File: src/rtl/sram_port_arb.sv
// Round-robin arbiter sharing one single-port SRAM among NREQ requesters.
// Owners may lock the port for multi-beat sequences; a hold timeout reclaims it.
module sram_port_arb #(
  parameter int NREQ     = 2,
  parameter int AW       = 15,
  parameter int DW       = 32,
  parameter int HOLD_TMO = 16
) (
  input  logic                 clk,
  input  logic                 rstn,
  input  logic [NREQ-1:0]      req_valid_i,
  output logic [NREQ-1:0]      req_ready_o,
  input  logic [NREQ-1:0]      req_last_i,
  input  logic [NREQ-1:0]      req_write_i,
  input  logic [NREQ*AW-1:0]   req_addr_i,
  input  logic [NREQ*DW-1:0]   req_wdata_i,
  input  logic [NREQ*DW/8-1:0] req_wstrb_i,
  output logic [NREQ-1:0]      rsp_valid_o,
  output logic [DW-1:0]        rsp_rdata_o,
  output logic                 mem_cs_o,
  output logic [DW/8-1:0]      mem_we_o,
  output logic [AW-1:0]        mem_addr_o,
  output logic [DW-1:0]        mem_wdata_o,
  input  logic [DW-1:0]        mem_rdata_i,
  output logic                 arb_tmo_o
);

  localparam int SW = DW / 8;
  localparam int PW = $clog2(NREQ);
  localparam int CW = $clog2(HOLD_TMO);

  typedef enum logic {ST_UNLOCKED = 1'b0, ST_LOCKED = 1'b1} state_e;

  state_e          state_q, state_d;
  logic [PW-1:0]   owner_q, owner_d;
  logic [PW-1:0]   rr_ptr_q, rr_ptr_d;
  logic [CW-1:0]   hold_cnt_q, hold_cnt_d;
  logic [NREQ-1:0] rsp_pend_q, rsp_pend_d;
  logic            arb_tmo_q, arb_tmo_d;
  logic [DW-1:0]   rdata_q;
  logic [AW-1:0]   mem_addr_q;
  logic [DW-1:0]   mem_wdata_q;

  logic [PW-1:0]   cand_s, pick_idx_s, grant_idx_s;
  logic            hit_s, pick_found_s, grant_elig_s, accept_s;
  logic [NREQ-1:0] ready_s;
  logic [AW-1:0]   sel_addr_s;
  logic [DW-1:0]   sel_wdata_s;
  logic [SW-1:0]   sel_wstrb_s;
  logic            sel_last_s, sel_write_s;

  function automatic logic [PW-1:0] wrap_inc(input logic [PW-1:0] p);
    if (p == PW'(NREQ - 1)) begin
      return {PW{1'b0}};
    end else begin
      return p + PW'(1);
    end
  endfunction

  // Circular search for the first valid requester starting at rr_ptr.
  always_comb begin
    pick_found_s = 1'b0;
    pick_idx_s   = rr_ptr_q;
    cand_s       = rr_ptr_q;
    hit_s        = 1'b0;
    for (int k = 0; k < NREQ; k++) begin
      hit_s        = req_valid_i[cand_s] & ~pick_found_s;
      pick_idx_s   = hit_s ? cand_s : pick_idx_s;
      pick_found_s = pick_found_s | hit_s;
      cand_s       = wrap_inc(cand_s);
    end
  end

  always_comb begin
    ready_s = {NREQ{1'b0}};
    if (state_q == ST_LOCKED) begin
      grant_idx_s  = owner_q;
      grant_elig_s = req_valid_i[owner_q];
    end else begin
      grant_idx_s  = pick_idx_s;
      grant_elig_s = pick_found_s;
    end
    if (rstn && grant_elig_s) begin
      ready_s[grant_idx_s] = 1'b1;
    end else begin
      ready_s = {NREQ{1'b0}};
    end
  end

  assign accept_s    = |ready_s;
  assign sel_addr_s  = req_addr_i[int'(grant_idx_s)*AW +: AW];
  assign sel_wdata_s = req_wdata_i[int'(grant_idx_s)*DW +: DW];
  assign sel_wstrb_s = req_wstrb_i[int'(grant_idx_s)*SW +: SW];
  assign sel_last_s  = req_last_i[grant_idx_s];
  assign sel_write_s = req_write_i[grant_idx_s];

  // The SRAM address/data bus keeps its last driven value between accesses.
  assign req_ready_o = ready_s;
  assign mem_cs_o    = accept_s;
  assign mem_we_o    = (accept_s && sel_write_s) ? sel_wstrb_s : {SW{1'b0}};
  assign mem_addr_o  = accept_s ? sel_addr_s : mem_addr_q;
  assign mem_wdata_o = accept_s ? sel_wdata_s : mem_wdata_q;
  assign rsp_valid_o = rstn ? rsp_pend_q : {NREQ{1'b0}};
  assign rsp_rdata_o = (|rsp_valid_o) ? mem_rdata_i : rdata_q;
  assign arb_tmo_o   = arb_tmo_q;

  always_comb begin
    state_d    = state_q;
    owner_d    = owner_q;
    rr_ptr_d   = rr_ptr_q;
    hold_cnt_d = hold_cnt_q;
    arb_tmo_d  = 1'b0;
    rsp_pend_d = {NREQ{1'b0}};
    if (accept_s) begin
      hold_cnt_d = {CW{1'b0}};
      if (sel_last_s) begin
        state_d  = ST_UNLOCKED;
        rr_ptr_d = wrap_inc(grant_idx_s);
      end else begin
        state_d = ST_LOCKED;
        owner_d = grant_idx_s;
      end
      if (!sel_write_s) begin
        rsp_pend_d[grant_idx_s] = 1'b1;
      end else begin
        rsp_pend_d = {NREQ{1'b0}};
      end
    end else if ((state_q == ST_LOCKED) && !req_valid_i[owner_q]) begin
      // Stalled owner: count idle cycles and force a release at the limit.
      if (hold_cnt_q == CW'(HOLD_TMO - 1)) begin
        state_d    = ST_UNLOCKED;
        rr_ptr_d   = wrap_inc(owner_q);
        hold_cnt_d = {CW{1'b0}};
        arb_tmo_d  = 1'b1;
      end else begin
        hold_cnt_d = hold_cnt_q + CW'(1);
      end
    end else begin
      hold_cnt_d = hold_cnt_q;
    end
  end

  always_ff @(posedge clk) begin
    if (!rstn) begin
      state_q     <= ST_UNLOCKED;
      owner_q     <= {PW{1'b0}};
      rr_ptr_q    <= {PW{1'b0}};
      hold_cnt_q  <= {CW{1'b0}};
      rsp_pend_q  <= {NREQ{1'b0}};
      arb_tmo_q   <= 1'b0;
      rdata_q     <= {DW{1'b0}};
      mem_addr_q  <= {AW{1'b0}};
      mem_wdata_q <= {DW{1'b0}};
    end else begin
      state_q     <= state_d;
      owner_q     <= owner_d;
      rr_ptr_q    <= rr_ptr_d;
      hold_cnt_q  <= hold_cnt_d;
      rsp_pend_q  <= rsp_pend_d;
      arb_tmo_q   <= arb_tmo_d;
      rdata_q     <= rsp_rdata_o;
      mem_addr_q  <= mem_addr_o;
      mem_wdata_q <= mem_wdata_o;
    end
  end

endmodule

File: config.mk
export PLATFORM = ihp-sg13g2
export DESIGN_NAME = sram_port_arb
export DESIGN_NICKNAME = d
export VERILOG_FILES = /design/src/rtl/sram_port_arb.sv
export SDC_FILE = /design/constraint.sdc
export NUM_CORES = 1
export LEC_CHECK = 0
export CORE_UTILIZATION = 55
export CTS_CLUSTER_SIZE = 6
export DETAILED_ROUTE_END_ITERATION = 8
export DONT_BUFFER_PORTS = 1
export PLACE_DENSITY = 0.73
export SYNTH_ARGS = -nofsm -noshare
export SYNTH_HDL_FRONTEND = slang
export SYNTH_SLANG_ARGS = --single-unit
File: constraint.sdc
create_clock -name clk -period 2.3 [get_ports clk]
set_clock_uncertainty 0.15 [all_clocks]
set_input_delay 0.69 -clock clk [delete_from_list [all_inputs] [get_ports clk]]
set_output_delay 0.69 -clock clk [all_outputs]
set_load 0.005 [all_outputs]
# --- Word level (Yosys, flattened, before mapping) ---
# Cells that the tools add are included.
op_classes:
  add_sub_neg: 4
  mul: 1
  n_lt_le_gt_ge: 5
  n_eq_ne: 2
  shifts: 3
  muxes: 34
  n_bitwise: 7
  reduce_logical: 15
ops:
  columns: ["op", "count"]
  rows:
  - ["$mux W32", 2]
  - ["$shiftx A64 B7 Y32", 1]
  - ["$shiftx A30 B6 Y15", 1]
  - ["$mux W1", 26]
  - ["$mux W15", 1]
  - ["$lt A1 B2 Y1 const B", 4]
  - ["$mux W4", 2]
  - ["$shiftx A8 B4 Y4", 1]
  - ["$reduce_or A3 Y1", 2]
  - ["$mul A1 B4 Y5 const B", 1]
  - ["$not A1 Y1", 5]
  - ["$add A4 B1 Y4 const B", 1]
  - ["$eq A4 B4 Y1 const B", 1]
  - ["$logic_and A1 B1 Y1", 4]
  - ["$mux W2", 2]
  - ["$reduce_and A2 Y1", 2]
  - ["$reduce_bool A2 Y1", 2]
  - ["$reduce_or A2 Y1", 2]
  - ["$reduce_or A4 Y1", 1]
  - ["$add A1 B1 Y1 const B", 3]
  - ["$reduce_and A3 Y1", 1]
  - ["$ne A2 B1 Y1 const B", 1]
  - ["$and A1 B1 Y1", 1]
  - ["$demux W1 S1", 1]
  - ["other kinds (3)", 3]
totals:
  ff_bits: 89
  input_bits: 142
  elab_cells: 80

# --- Longest topological paths before layout ---
# Gate-level depths: netlist of run 1.
depth:
  depth_word: 15
  depth_mapped: 10

# --- Least setup slack after synthesis of run 1 ---
# No wires, ideal clock.
synth_path:
  path_kind: "in2out"
  from: "in req_valid_i[1]"
  to: "out mem_wdata_o[13]"
  arrival_ns: 1.486
  required_ns: 1.460
  path_slack_ns: -0.026
  stages: 9
  path_buffers: 4
  path_cell_list: "buf_8 -> nand2_1 -> a21oi_1 -> mux2_1 -> buf_8 -> buf_16 -> buf_16 -> mux2_1 -> mux2_1"
synth_between:
  elab_chain_cells: 13
  elab_cells_between_ends: 22
  classes_between: "2 x order compare; 1 x shift; 13 x mux; 3 x bitwise; 3 x reduce/logical"
synth_lines:
  columns: ["item", "line_no", "text"]
  rows:
  - ["start, declared", "11", "input logic [NREQ-1:0] req_valid_i,"]
  - ["$mux W1 (implied by the code) (2 in series)", "67", "hit_s = req_valid_i[cand_s] & ~pick_found_s;"]
  - ["$not A1 Y1", "67", null]
  - ["$and A1 B1 Y1", "67", null]
  - ["$mux W1", "68", "pick_idx_s = hit_s ? cand_s : pick_idx_s;"]
  - ["$mux W1", "76", "if (state_q == ST_LOCKED) begin"]
  - ["$lt A1 B2 Y1 (implied by the code) or $ge A1 B1 Y1 (tied branches)", "84", "ready_s[grant_idx_s] = 1'b1;"]
  - ["$logic_and A1 B1 Y1 (implied by the code)", "84", null]
  - ["$mux W1 (implied by the code)", "84", null]
  - ["$demux W1 S1", "84", null]
  - ["$mux W2", "83", "if (rstn && grant_elig_s) begin"]
  - ["$reduce_or A2 Y1", "90", "assign accept_s = |ready_s;"]
  - ["$mux W32 *", "102", "assign mem_wdata_o = accept_s ? sel_wdata_s : mem_wdata_q;"]
  - ["end, declared", "23", "output logic [DW-1:0] mem_wdata_o,"]
# Every way passes the cells marked *; elsewhere a longest branch is shown, timed or not. The select of a mux whose other input is x is not followed.

# --- Worst setup path in the final report of run 1 ---
layout_path:
  from: "in req_valid_i[1]"
  to: "out mem_addr_o[3]"
layout_between:
  elab_chain_cells: 13
  elab_cells_between_ends: 23
  classes_between: "1 x mul; 2 x order compare; 1 x shift; 13 x mux; 3 x bitwise; 3 x reduce/logical"
layout_lines:
  columns: ["item", "line_no", "text"]
  rows:
  - ["parallel branches: the longest is 12 deep, another holds $mul A1 B4 Y5", null, null]
  - ["$mux W15 *", "101", "assign mem_addr_o = accept_s ? sel_addr_s : mem_addr_q;"]
  - ["end, declared", "22", "output logic [AW-1:0] mem_addr_o,"]
# Mark *: on every way between the ends. The select of a mux whose other input is x is not followed.

==> impl_results.md, run 1 <==
* Number of tap cells added at floorplan at 0
* Antenna violations before repair at 0
* All-layer global routing usage at 9.20%
* Remaining design rule violation count at 0
* Floorplan die width at about 160 um
* First-pass GRT wire length at between 20000 and 30000 um
* H-Tree Depth at 4
* CTS tree: done
* Total of endpoints with negative setup slack in the final report at 47
* Cell total after placement at 540
* Final worst path period share at 104%
* Setup tns final at -2460 ps
* Fraction of the core area covered by cells at the end of the flow at between 60 and 70%
* DP HPWL at 14200 um
* Primary FF master, synth: sg13g2_dfrbpq_1
* Setup repair after global routing missed its margin: true
* Placed cell areas at ~9600 um2
* Cell count after synthesis at between 300 and 400
* Number of sinks handled by clock tree synthesis at just under 90
* ANT cells at 0
* Mean Syn Cell Area at 21.5 um2
* Net total in the final layout at 717
* Slew Viols, Final at 0
* Sequential fraction of the synthesis area at 50.9%
* Via count normalized by instance count at ~5.4
* Synthesized cell area at 8570 um2
* Max transition margin at between 80% and 90%
* Routed vias at between 3000 and 4000
* Share of Yosys cell area claimed by the top area cell type at approximately half
* Final setup margin at -98.1 ps
* Number of buffers on the longest clock path at 2
* Maximum clock rate at 0.417 GHz
* Fraction of final layout cells with drive strength greater than 1 at about 11%
* Effective utilization at floorplan at between 50% and 60%
* # port buffers at 0
* Synth warnings at 1
* Cts-stage hold buffer count at 0
* Vertical die dimension at ~160 um
* Final weighted congestion in routability-driven placement at 0.600
* Overall overflow remaining after global route at 0
* Largest net degree at the start of global routing at 85
* Fill cell count at between 600 and 700
* Area inside the core boundary at roughly 15000 um2
* Final-report hold violation count at 0
* Slew at the pin closest to its max-slew limit at around 260 ps
* Critical path data required time at roughly 1500 ps
* Number of DRC violations after detailed-routing iteration 0 at approximately 150
* WS Path Type: in -> out
* Total of flip-flops plus latches after synthesis at 89
* Floorplan die area at between 20000 and 30000 um2
* Startpoint class of the critical path: primary input
* Run status: finished with violations
* Critical Path AT at about 1600 ps
* Clock transition at the register clock pins on the worst setup and hold paths after CTS at approximately 40 ps
* Largest cells by area after synthesis: sg13g2_dfrbpq_1 (51%), sg13g2_mux2_1 (27%), sg13g2_and2_1 (8.9%), sg13g2_buf_8 (2.5%), sg13g2_a21oi_1 (1.1%)
* IR drop worst, VDD at 6540 uV
* Number of detailed-routing iterations run before antenna repair at 6
* Synth unique cells at 27
* Total leakage power at between 300 and 400 nW
* Final period demand of the worst path at between 2000 and 2500 ps
* TritonCTS buffer count at 17
* Count of antenna-violating nets left after detailed routing at 0
* Violated checks: fanout limit, setup timing
* Number of top-level pins at 231
* Total non-filler cell area in the finished layout at a little over 10000 um2
* Routed wire per std cell at around 30 um
* Max Fanout on Critical Path at 8
* Core Rows at 32
* Post-synth top area cell: sg13g2_dfrbpq_1
* Area added between synthesis and finish at 21.3%
* Critical Path End Type: output pin
* Via count of the first global-routing pass at approximately 3400
* Worst min path class: reg -> reg
* Number of max-fanout violations in the final report at 1
* CTS Root Cell: sg13g2_buf_4
* Clock latency reported for the late side of the worst-skew pair at about 330 ps
* Count of non-filler cells in the finished layout at 580
* Number of violations of the max-capacitance limit at 0
* Total routed wirelength at between 15000 and 20000 um
* Power density cells at 374 nW/um2
==> what timing repair did <==
| action | 4_1_cts | 5_1_grt |
|---|---|---|
| setup buffers | 5 | 11 |
| endpoints found under the hold margin | 0 | 0 |
| gates resized for setup | 21 | 13 |
| endpoints found under the setup margin | 51 | 59 |
| pin swaps | 5 | 1 |
==> state kept, by name (all words and copies together), names as in the netlist <==
signal	cells
mem_wdata_q	32
hold_cnt_q	4
mem_addr_q	15
arb_tmo_o	1
rr_ptr_q	1
rdata_q	32
state_q	1
owner_q	1
rsp_pend_q	2
==> logic make-up (layout without fill, tap and decap cells) <==
kind of cell / after synthesis / in the layout / share of synthesized area [%]
and+or+nand+nor: 121 / 121 / 12.9
AOI/OAI and AO/OA: 24 / 24 / 2.73
buffers and inverters: 34 / 127 / 5.97
xor gates and xnor gates: 1 / 1 / 0.169
other: 1 / 89 / 0.0847
DFF: 89 / 89 / 50.9
muxes: 129 / 129 / 27.3
==> area by class of cell <==
type | count | area, um2 | share of cell area [%]
timing repair buffer | 98 | 1190 | 11.4
clock buffer | 17 | 392 | 3.77
multi-input combinational | 275 | 3740 | 36.0
tie | 89 | 646 | 6.21
clock inverter | 7 | 38.1 | 0.367
inverter | 5 | 32.7 | 0.314
sequential | 89 | 4360 | 41.9
==> worst paths after layout <==
path | cells after the start | to | slack, ps | start
setup reg to reg | 11 | mem_wdata_q[15] | 750 | rr_ptr_q
hold reg to reg | 2 | hold_cnt_q[1] | 190 | hold_cnt_q[1]
hold / removal | 2 | hold_cnt_q[1] | 190 | hold_cnt_q[1]
setup / recovery | 9 | mem_addr_o[3] | -100 | req_valid_i[1]
==> synth_stat cells (all sizes together) (2+ instances only) <==
cell type,count
mux2,129
dfrbpq,89
and2,84
buf,29
a21oi,10
nor2,9
o21ai,9
nand2,7
nand3,7
nand3b,6
inv,5
nand2b,3
a21o,2
a22oi,2
nor2b,2
==> per-stage QoR <==
step	total power, W	hold WS [ps]	worst slack, ps
CTS	0.00389	188	-110
finish	0.00389	193	-98.1
detailed placement	0.00291	178	-286
floorplan	0.00275	148	2.70
global route	0.00404	206	-154
global placement	0.00290	164	-85.4
==> layout by cell type, fill, tap and decap left out, types with 7 or more instances in the layout <==
master,count
sg13g2_o21ai_1,9
sg13g2_buf_2,7
sg13g2_mux2_2,9
sg13g2_inv_1,11
sg13g2_nor2_1,7
sg13g2_dfrbpq_1,89
sg13g2_buf_8,30
sg13g2_and2_1,84
sg13g2_buf_1,70
sg13g2_tiehi,89
sg13g2_mux2_1,120
sg13g2_nand3_1,7
==> power breakdown <==
group / switching (W) / total [W] / internal [W]
Sequential: 0.0000262 / 0.00225 / 0.00223
Clock: 0.000393 / 0.000926 / 0.000534
Combinational: 0.000274 / 0.000710 / 0.000436
Total: 0.000693 / 0.00389 / 0.00320
==> critical path: stages <==
cell            delay [ps]
sg13g2_nand2_2          40
sg13g2_a21oi_2          60
sg13g2_mux2_1          120
sg13g2_buf_8           100
sg13g2_buf_16           70
sg13g2_buf_16           70
sg13g2_buf_16           70
sg13g2_mux2_1          170
sg13g2_mux2_2          160
==> metal layers <==
| metal | routed length (um) | vias to the layer above | track usage [%] |
|---|---|---|---|
| Metal1 | - | 1704 | - |
| Metal5 | 0 | - | 0 |
| Metal3 | 7670 | 40 | 14.4 |
| Metal4 | 214 | 0 | 0.0710 |
| Metal2 | 9790 | 1402 | 23.5 |
Note: power is estimated with default switching activity, not from simulation.
==> run 2: changes to the inputs <==
--- a/config.mk
+++ b/config.mk
@@ -9,7 +9,8 @@
 export CTS_CLUSTER_SIZE = 6
 export DETAILED_ROUTE_END_ITERATION = 8
 export DONT_BUFFER_PORTS = 1
-export PLACE_DENSITY = 0.73
+export MAX_ROUTING_LAYER = Metal4
+export PLACE_DENSITY = 0.81
 export SYNTH_ARGS = -nofsm -noshare
 export SYNTH_HDL_FRONTEND = slang
 export SYNTH_SLANG_ARGS = --single-unit
==> impl_results.md, run 2 (synthesis gave the netlist of run 1 again) <==
* Critical Path End Type: output pin
* Total of endpoints with negative setup slack in the final report at 44
* Via count of the first global-routing pass at between 3000 and 4000
* Slew at the pin closest to its max-slew limit at 248 ps
* Critical Path AT at 1630 ps
* Startpoint class of the critical path: primary input
* Final worst path period share at 107%
* Via count normalized by instance count at 5.60
* Max transition margin at approximately 90%
* Number of buffers on the longest clock path at 2
* All-layer global routing usage at about an eighth
* Number of tap cells added at floorplan at 0
* Area inside the core boundary at between 15000 and 20000 um2
* Number of DRC violations after detailed-routing iteration 0 at 157
* # port buffers at 0
* Worst min path class: reg -> reg
* Count of antenna-violating nets left after detailed routing at 0
* H-Tree Depth at 4
* Critical path data required time at 1460 ps
* Run status: finished with violations
* GRT Max-Usage Layer: Metal2
* Floorplan die width at between 150 and 200 um
* Slowest stage cell on the critical path: sg13g2_mux2_1
* Remaining design rule violation count at 0
* Effective utilization at floorplan at a little under three fifths
* Fraction of final layout cells with drive strength greater than 1 at a little under a tenth
* Largest net degree at the start of global routing at 85
* Routed wire per std cell at approximately 32 um
* Ordered cell list for the critical path: nand2_2 > a21oi_2 > mux2_2 > buf_8 > buf_16 > buf_1 > buf_16 > mux2_1 > mux2_2
* Metal3 track demand over resource at approximately 15%
* Net total in the final layout at 700
* Maximum clock rate at 0.405 GHz
* Antenna violations before repair at 0
* Final period demand of the worst path at 2470 ps
* Fraction of Metal4 tracks used by global routing at 0%
* Fill cell count at slightly above 700
* Area used by multi-input combinational logic at about 3700 um2
* Worst setup startpoint: req_valid_i[1]
* Floorplan die area at roughly 26000 um2
* Total power of the final layout at about 0.0038 W
* Max Fanout on Critical Path at 8
* Most common cell after layout, fill and taps aside: sg13g2_mux2_1
* R2R Path End: mem_wdata_q[7]
* Number of detailed-routing iterations run before antenna repair at 4
* Area added between synthesis and finish at 17.9%
* Depth of the most critical reg-to-reg path at 12
* Violated checks: fanout limit, setup timing
* Slowest cell delay on critical path at 170 ps
* Start of the worst register-to-register path: rr_ptr_q
* Final weighted congestion in routability-driven placement at 0.790
* Worst setup slack after placement at -319 ps
* Clock latency reported for the late side of the worst-skew pair at around 330 ps
* Power density cells at approximately 380 nW/um2
* Slew Viols, Final at 0
* CTS tree: done
* End of the worst hold path: hold_cnt_q[2]
* DP HPWL at about 14000 um
* WS Path Type: in -> out
* Final-report hold violation count at 0
* Routed vias at around 3200
* First-pass GRT wire length at ~26000 um
* Number of top-level pins at around 230
* ANT cells at 0
* Number of violations of the max-capacitance limit at 0
* Number of max-fanout violations in the final report at 1
* Setup repair after global routing missed its margin: true
* Vertical die dimension at between 150 and 200 um
* Core Rows at 32
* Final setup margin at -170 ps
* Overall overflow remaining after global route at 0
* TritonCTS buffer count at 17
* Total leakage power at between 300 and 400 nW
* Launch instance of the worst min-delay path: hold_cnt_q[2]
* CTS Root Cell: sg13g2_buf_4
* Clock transition at the register clock pins on the worst setup and hold paths after CTS at ~30 ps
* Cts-stage hold buffer count at 0
* Registers with the most flip-flops: mem_wdata_q (32), rdata_q (32), mem_addr_q (15)
* IR drop worst, VDD at ~7300 uV
* Seq. cell area at between 4000 and 5000 um2
* Number of cells on the worst hold path at 2
* Metal2 routing resource usage after global routing at approximately a quarter
* Setup slack of the most critical reg-to-reg path at approximately 670 ps
* Total routed wirelength at around 18000 um
* Most frequent cells in the layout: sg13g2_mux2_1 (123), sg13g2_dfrbpq_1 (89), sg13g2_tiehi (89), sg13g2_and2_1 (84), sg13g2_buf_1 (57)
* Number of sinks handled by clock tree synthesis at 89
## run 2: cell types whose count changed in the layout (fill, tap and decap cells not counted), moves of 4 or more
| cell | delta |
|---|---|
| sg13g2_buf_4 | +4 |
| sg13g2_buf_1 | -13 |
| sg13g2_a21oi_1 | +4 |
| sg13g2_buf_8 | -8 |
| sg13g2_a21oi_2 | -4 |
## run 2: layout make-up
class,count,share of cell area (%)
repair buffers,81,9.17
multi-input cells,275,36.7
clock inverters,7,0.377
tie cells,89,6.39
flip-flops and latches,89,43.1
clock buffers,17,3.88
inverters,5,0.323
## run 2: repair_timing
item	in CTS	in global routing
endpoints found under the setup margin	46	50
resized for setup	6	6
setup buffers	5	2
pin swaps	1	1
endpoints found under the hold margin	0	0
cloned	0	0
## run 2: stage by stage
stage               area, um2  hold WS (ps)  TNS [ps]  cells  util [%]
floorplan                9240           148         0    487         -
global placement         9560           162     -5800    532      63.5
detailed placement       9560           186     -7550    532      63.5
CTS                     10100           196     -6230    561      67.0
global route            10100           229     -7750    563      67.2
finish                  10100           198     -5390    563      67.2
## run 2: layer usage
| layer | vias to the layer above | wire length (um) |
|---|---|---|
| Metal5 | - | 0 |
| Metal4 | 0 | 140 |
| Metal3 | 35 | 7930 |
| Metal2 | 1453 | 9700 |
| Metal1 | 1665 | - |
## run 2: worst max path at each step
stage	endpoint	slack, ps	cells past startpoint
finish	mem_wdata_o[27]	-170	9
global route	mem_wdata_o[0]	-210	10
CTS	mem_wdata_o[0]	-180	10
detailed placement	mem_addr_o[13]	-320	7
global placement	mem_addr_o[9]	-260	7
floorplan	mem_wdata_o[13]	3	9
## run 2: critical path, delay by kind of cell
family / cells / cell delay, ps
AO/OA/AOI/OAI: 1 / 70
buffers and inverters: 4 / 360
multiplexers: 3 / 470
AND/OR/NAND/NOR: 1 / 40
## run 2: where the power goes
part / internal [W] / switching, W / total, W
Clock: 0.000533 / 0.000385 / 0.000919
Sequential: 0.00223 / 0.0000263 / 0.00225
Combinational: 0.000390 / 0.000263 / 0.000653
Total: 0.00315 / 0.000675 / 0.00383
==> run 3: changes to the inputs <==
--- a/config.mk
+++ b/config.mk
@@ -5,12 +5,13 @@
 export SDC_FILE = /design/constraint.sdc
 export NUM_CORES = 1
 export LEC_CHECK = 0
-export CORE_UTILIZATION = 55
+export CORE_UTILIZATION = 62
 export CTS_CLUSTER_SIZE = 6
 export DETAILED_ROUTE_END_ITERATION = 8
 export DONT_BUFFER_PORTS = 1
 export MAX_ROUTING_LAYER = Metal4
-export PLACE_DENSITY = 0.81
+export PLACE_DENSITY = 0.89
 export SYNTH_ARGS = -nofsm -noshare
 export SYNTH_HDL_FRONTEND = slang
 export SYNTH_SLANG_ARGS = --single-unit
+export TNS_END_PERCENT = 20
==> impl_results.md, run 3 (synthesis gave the netlist of run 1 again) <==
* Routed vias at roughly 3200
* Cell total after placement at 526
* Number of tap cells added at floorplan at 0
* Max Fanout on Critical Path at 8
* Final-report hold violation count at 0
* Number of buffers on the longest clock path at 2
* Final period demand of the worst path at around 2500 ps
* Most common cell after layout, fill and taps aside: sg13g2_mux2_1
* CTS tree: done
* Number of DRC violations after detailed-routing iteration 0 at roughly 170
* Final worst path period share at 107%
* Number of detailed-routing iterations run before antenna repair at 4
* Metal4 wirelength from detailed routing at between 150 and 200 um
* Net total in the final layout at between 600 and 700
* Number of top-level pins at about 230
* Floorplan die width at ~150 um
* Critical Path End Type: output pin
* WS Path Type: in -> out
* Sum of Metal3 wire segment lengths after detailed routing at about 7700 um
* Run status: finished with violations
* Antenna violations before repair at 0
* ANT cells at 0
* IR drop worst, VDD at 4790 uV
* Power density cells at 380 nW/um2
* Max transition margin at roughly nine tenths
* Routed wire per std cell at 33.1 um
* Top metal layer carrying routed signals: Metal4
* Setup repair after global routing missed its margin: true
* Clock latency reported for the late side of the worst-skew pair at about 330 ps
* Length of routed wiring on Metal2 at 10600 um
* Total of endpoints with negative setup slack in the final report at 50
* # port buffers at 0
* Effective utilization at floorplan at about 65%
* Slew at the pin closest to its max-slew limit at between 200 and 250 ps
* Core Rows at 30
* Violated checks: fanout limit, setup timing
* Number of violations of the max-capacitance limit at 0
* Fraction of final layout cells with drive strength greater than 1 at 10.9%
* TritonCTS buffer count at 17
* Largest net degree at the start of global routing at 85
* Critical Path AT at approximately 1600 ps
* Area added between synthesis and finish at 18.4%
* Number of max-fanout violations in the final report at 1
* Area inside the core boundary at 13300 um2
* All-layer global routing usage at 15.0%
* Maximum clock rate at approximately 0.41 GHz
* CTS Root Cell: sg13g2_buf_4
* Startpoint class of the critical path: primary input
* Setup tns final at -4790 ps
* Via count normalized by instance count at 5.69
* H-Tree Depth at 4
* Worst min path class: reg -> reg
* DP HPWL at around 15000 um
* Slew Viols, Final at 0
* Registers with the most flip-flops: mem_wdata_q (32), rdata_q (32), mem_addr_q (15)
* First-pass GRT wire length at approximately 28000 um
* Vertical die dimension at approximately 150 um
* Remaining design rule violation count at 0
* Total routed wirelength at approximately 18000 um
* Critical path data required time at around 1500 ps
* Number of sinks handled by clock tree synthesis at 89
* Count of antenna-violating nets left after detailed routing at 0
* Placed cell areas at 9520 um2
* Via count of the first global-routing pass at 3465
* Total leakage power at 270 nW
* Count of non-filler cells in the finished layout at 559
* Total non-filler cell area in the finished layout at 10100 um2
* Floorplan die area at between 20000 and 25000 um2
* Clock transition at the register clock pins on the worst setup and hold paths after CTS at 30 ps
* Final setup margin at -164 ps
* Worst setup slack after placement at -309 ps
* Overall overflow remaining after global route at 0
* Most frequent cells in the layout: sg13g2_mux2_1 (117), sg13g2_tiehi (89), sg13g2_dfrbpq_1 (88), sg13g2_and2_1 (84), sg13g2_buf_1 (55)
* Final weighted congestion in routability-driven placement at 0.838
* Fill cell count at 544
[run 3: final cells by class]
type                       instances  area (um2)  share of cell area [%]
clock inverter                     7        38.1                   0.376
multi-input combinational        275        3740                    36.9
tie                               89         646                    6.37
timing repair buffer              77         929                    9.16
clock buffer                      17         392                    3.86
inverter                           5        32.7                   0.322
sequential                        89        4360                    43.0
[run 3: worst paths after layout]
kind             startpoint              to  slack, ps  depth (start not counted)
min           hold_cnt_q[2]   hold_cnt_q[2]        190                          2
max reg2reg        rr_ptr_q  mem_wdata_q[3]        680                         12
max          req_valid_i[1]  mem_wdata_o[3]       -160                         10
min reg2reg   hold_cnt_q[2]   hold_cnt_q[2]        190                          2
[run 3: metal layers]
metal,vias to the layer above,GRT usage (%)
Metal4,0,0
Metal3,45,15.5
Metal2,1478,29.3
Metal5,-,-
Metal1,1657,-
[run 3: critical path, stage by stage]
cell	delay, ps
sg13g2_nor2_2	50
sg13g2_a21oi_2	40
sg13g2_mux2_2	160
sg13g2_buf_8	90
sg13g2_buf_16	70
sg13g2_buf_16	70
sg13g2_buf_16	70
sg13g2_buf_16	80
sg13g2_mux2_1	140
sg13g2_mux2_1	170
[run 3: what timing repair did]
action                                  4_1_cts  5_1_grt
pin swaps                                     0        1
endpoints found under the hold margin         0        0
gates resized for setup                      14       15
endpoints found under the setup margin       45       52
hold buffers                                  0        0
setup buffers                                 8        1
[run 3: per-stage QoR]
step	hold WS (ps)	utilization (%)	total power, W
after global routing	211	76.4	0.00399
after floorplan	148	-	0.00275
after CTS	195	75.8	0.00385
final	192	76.4	0.00385
after detailed placement	184	71.7	0.00290
after global placement	161	71.7	0.00287
[run 3: where the power goes]
group / internal [W] / switching [W]
Clock: 0.000533 / 0.000390
Sequential: 0.00223 / 0.0000272
Combinational: 0.000400 / 0.000275
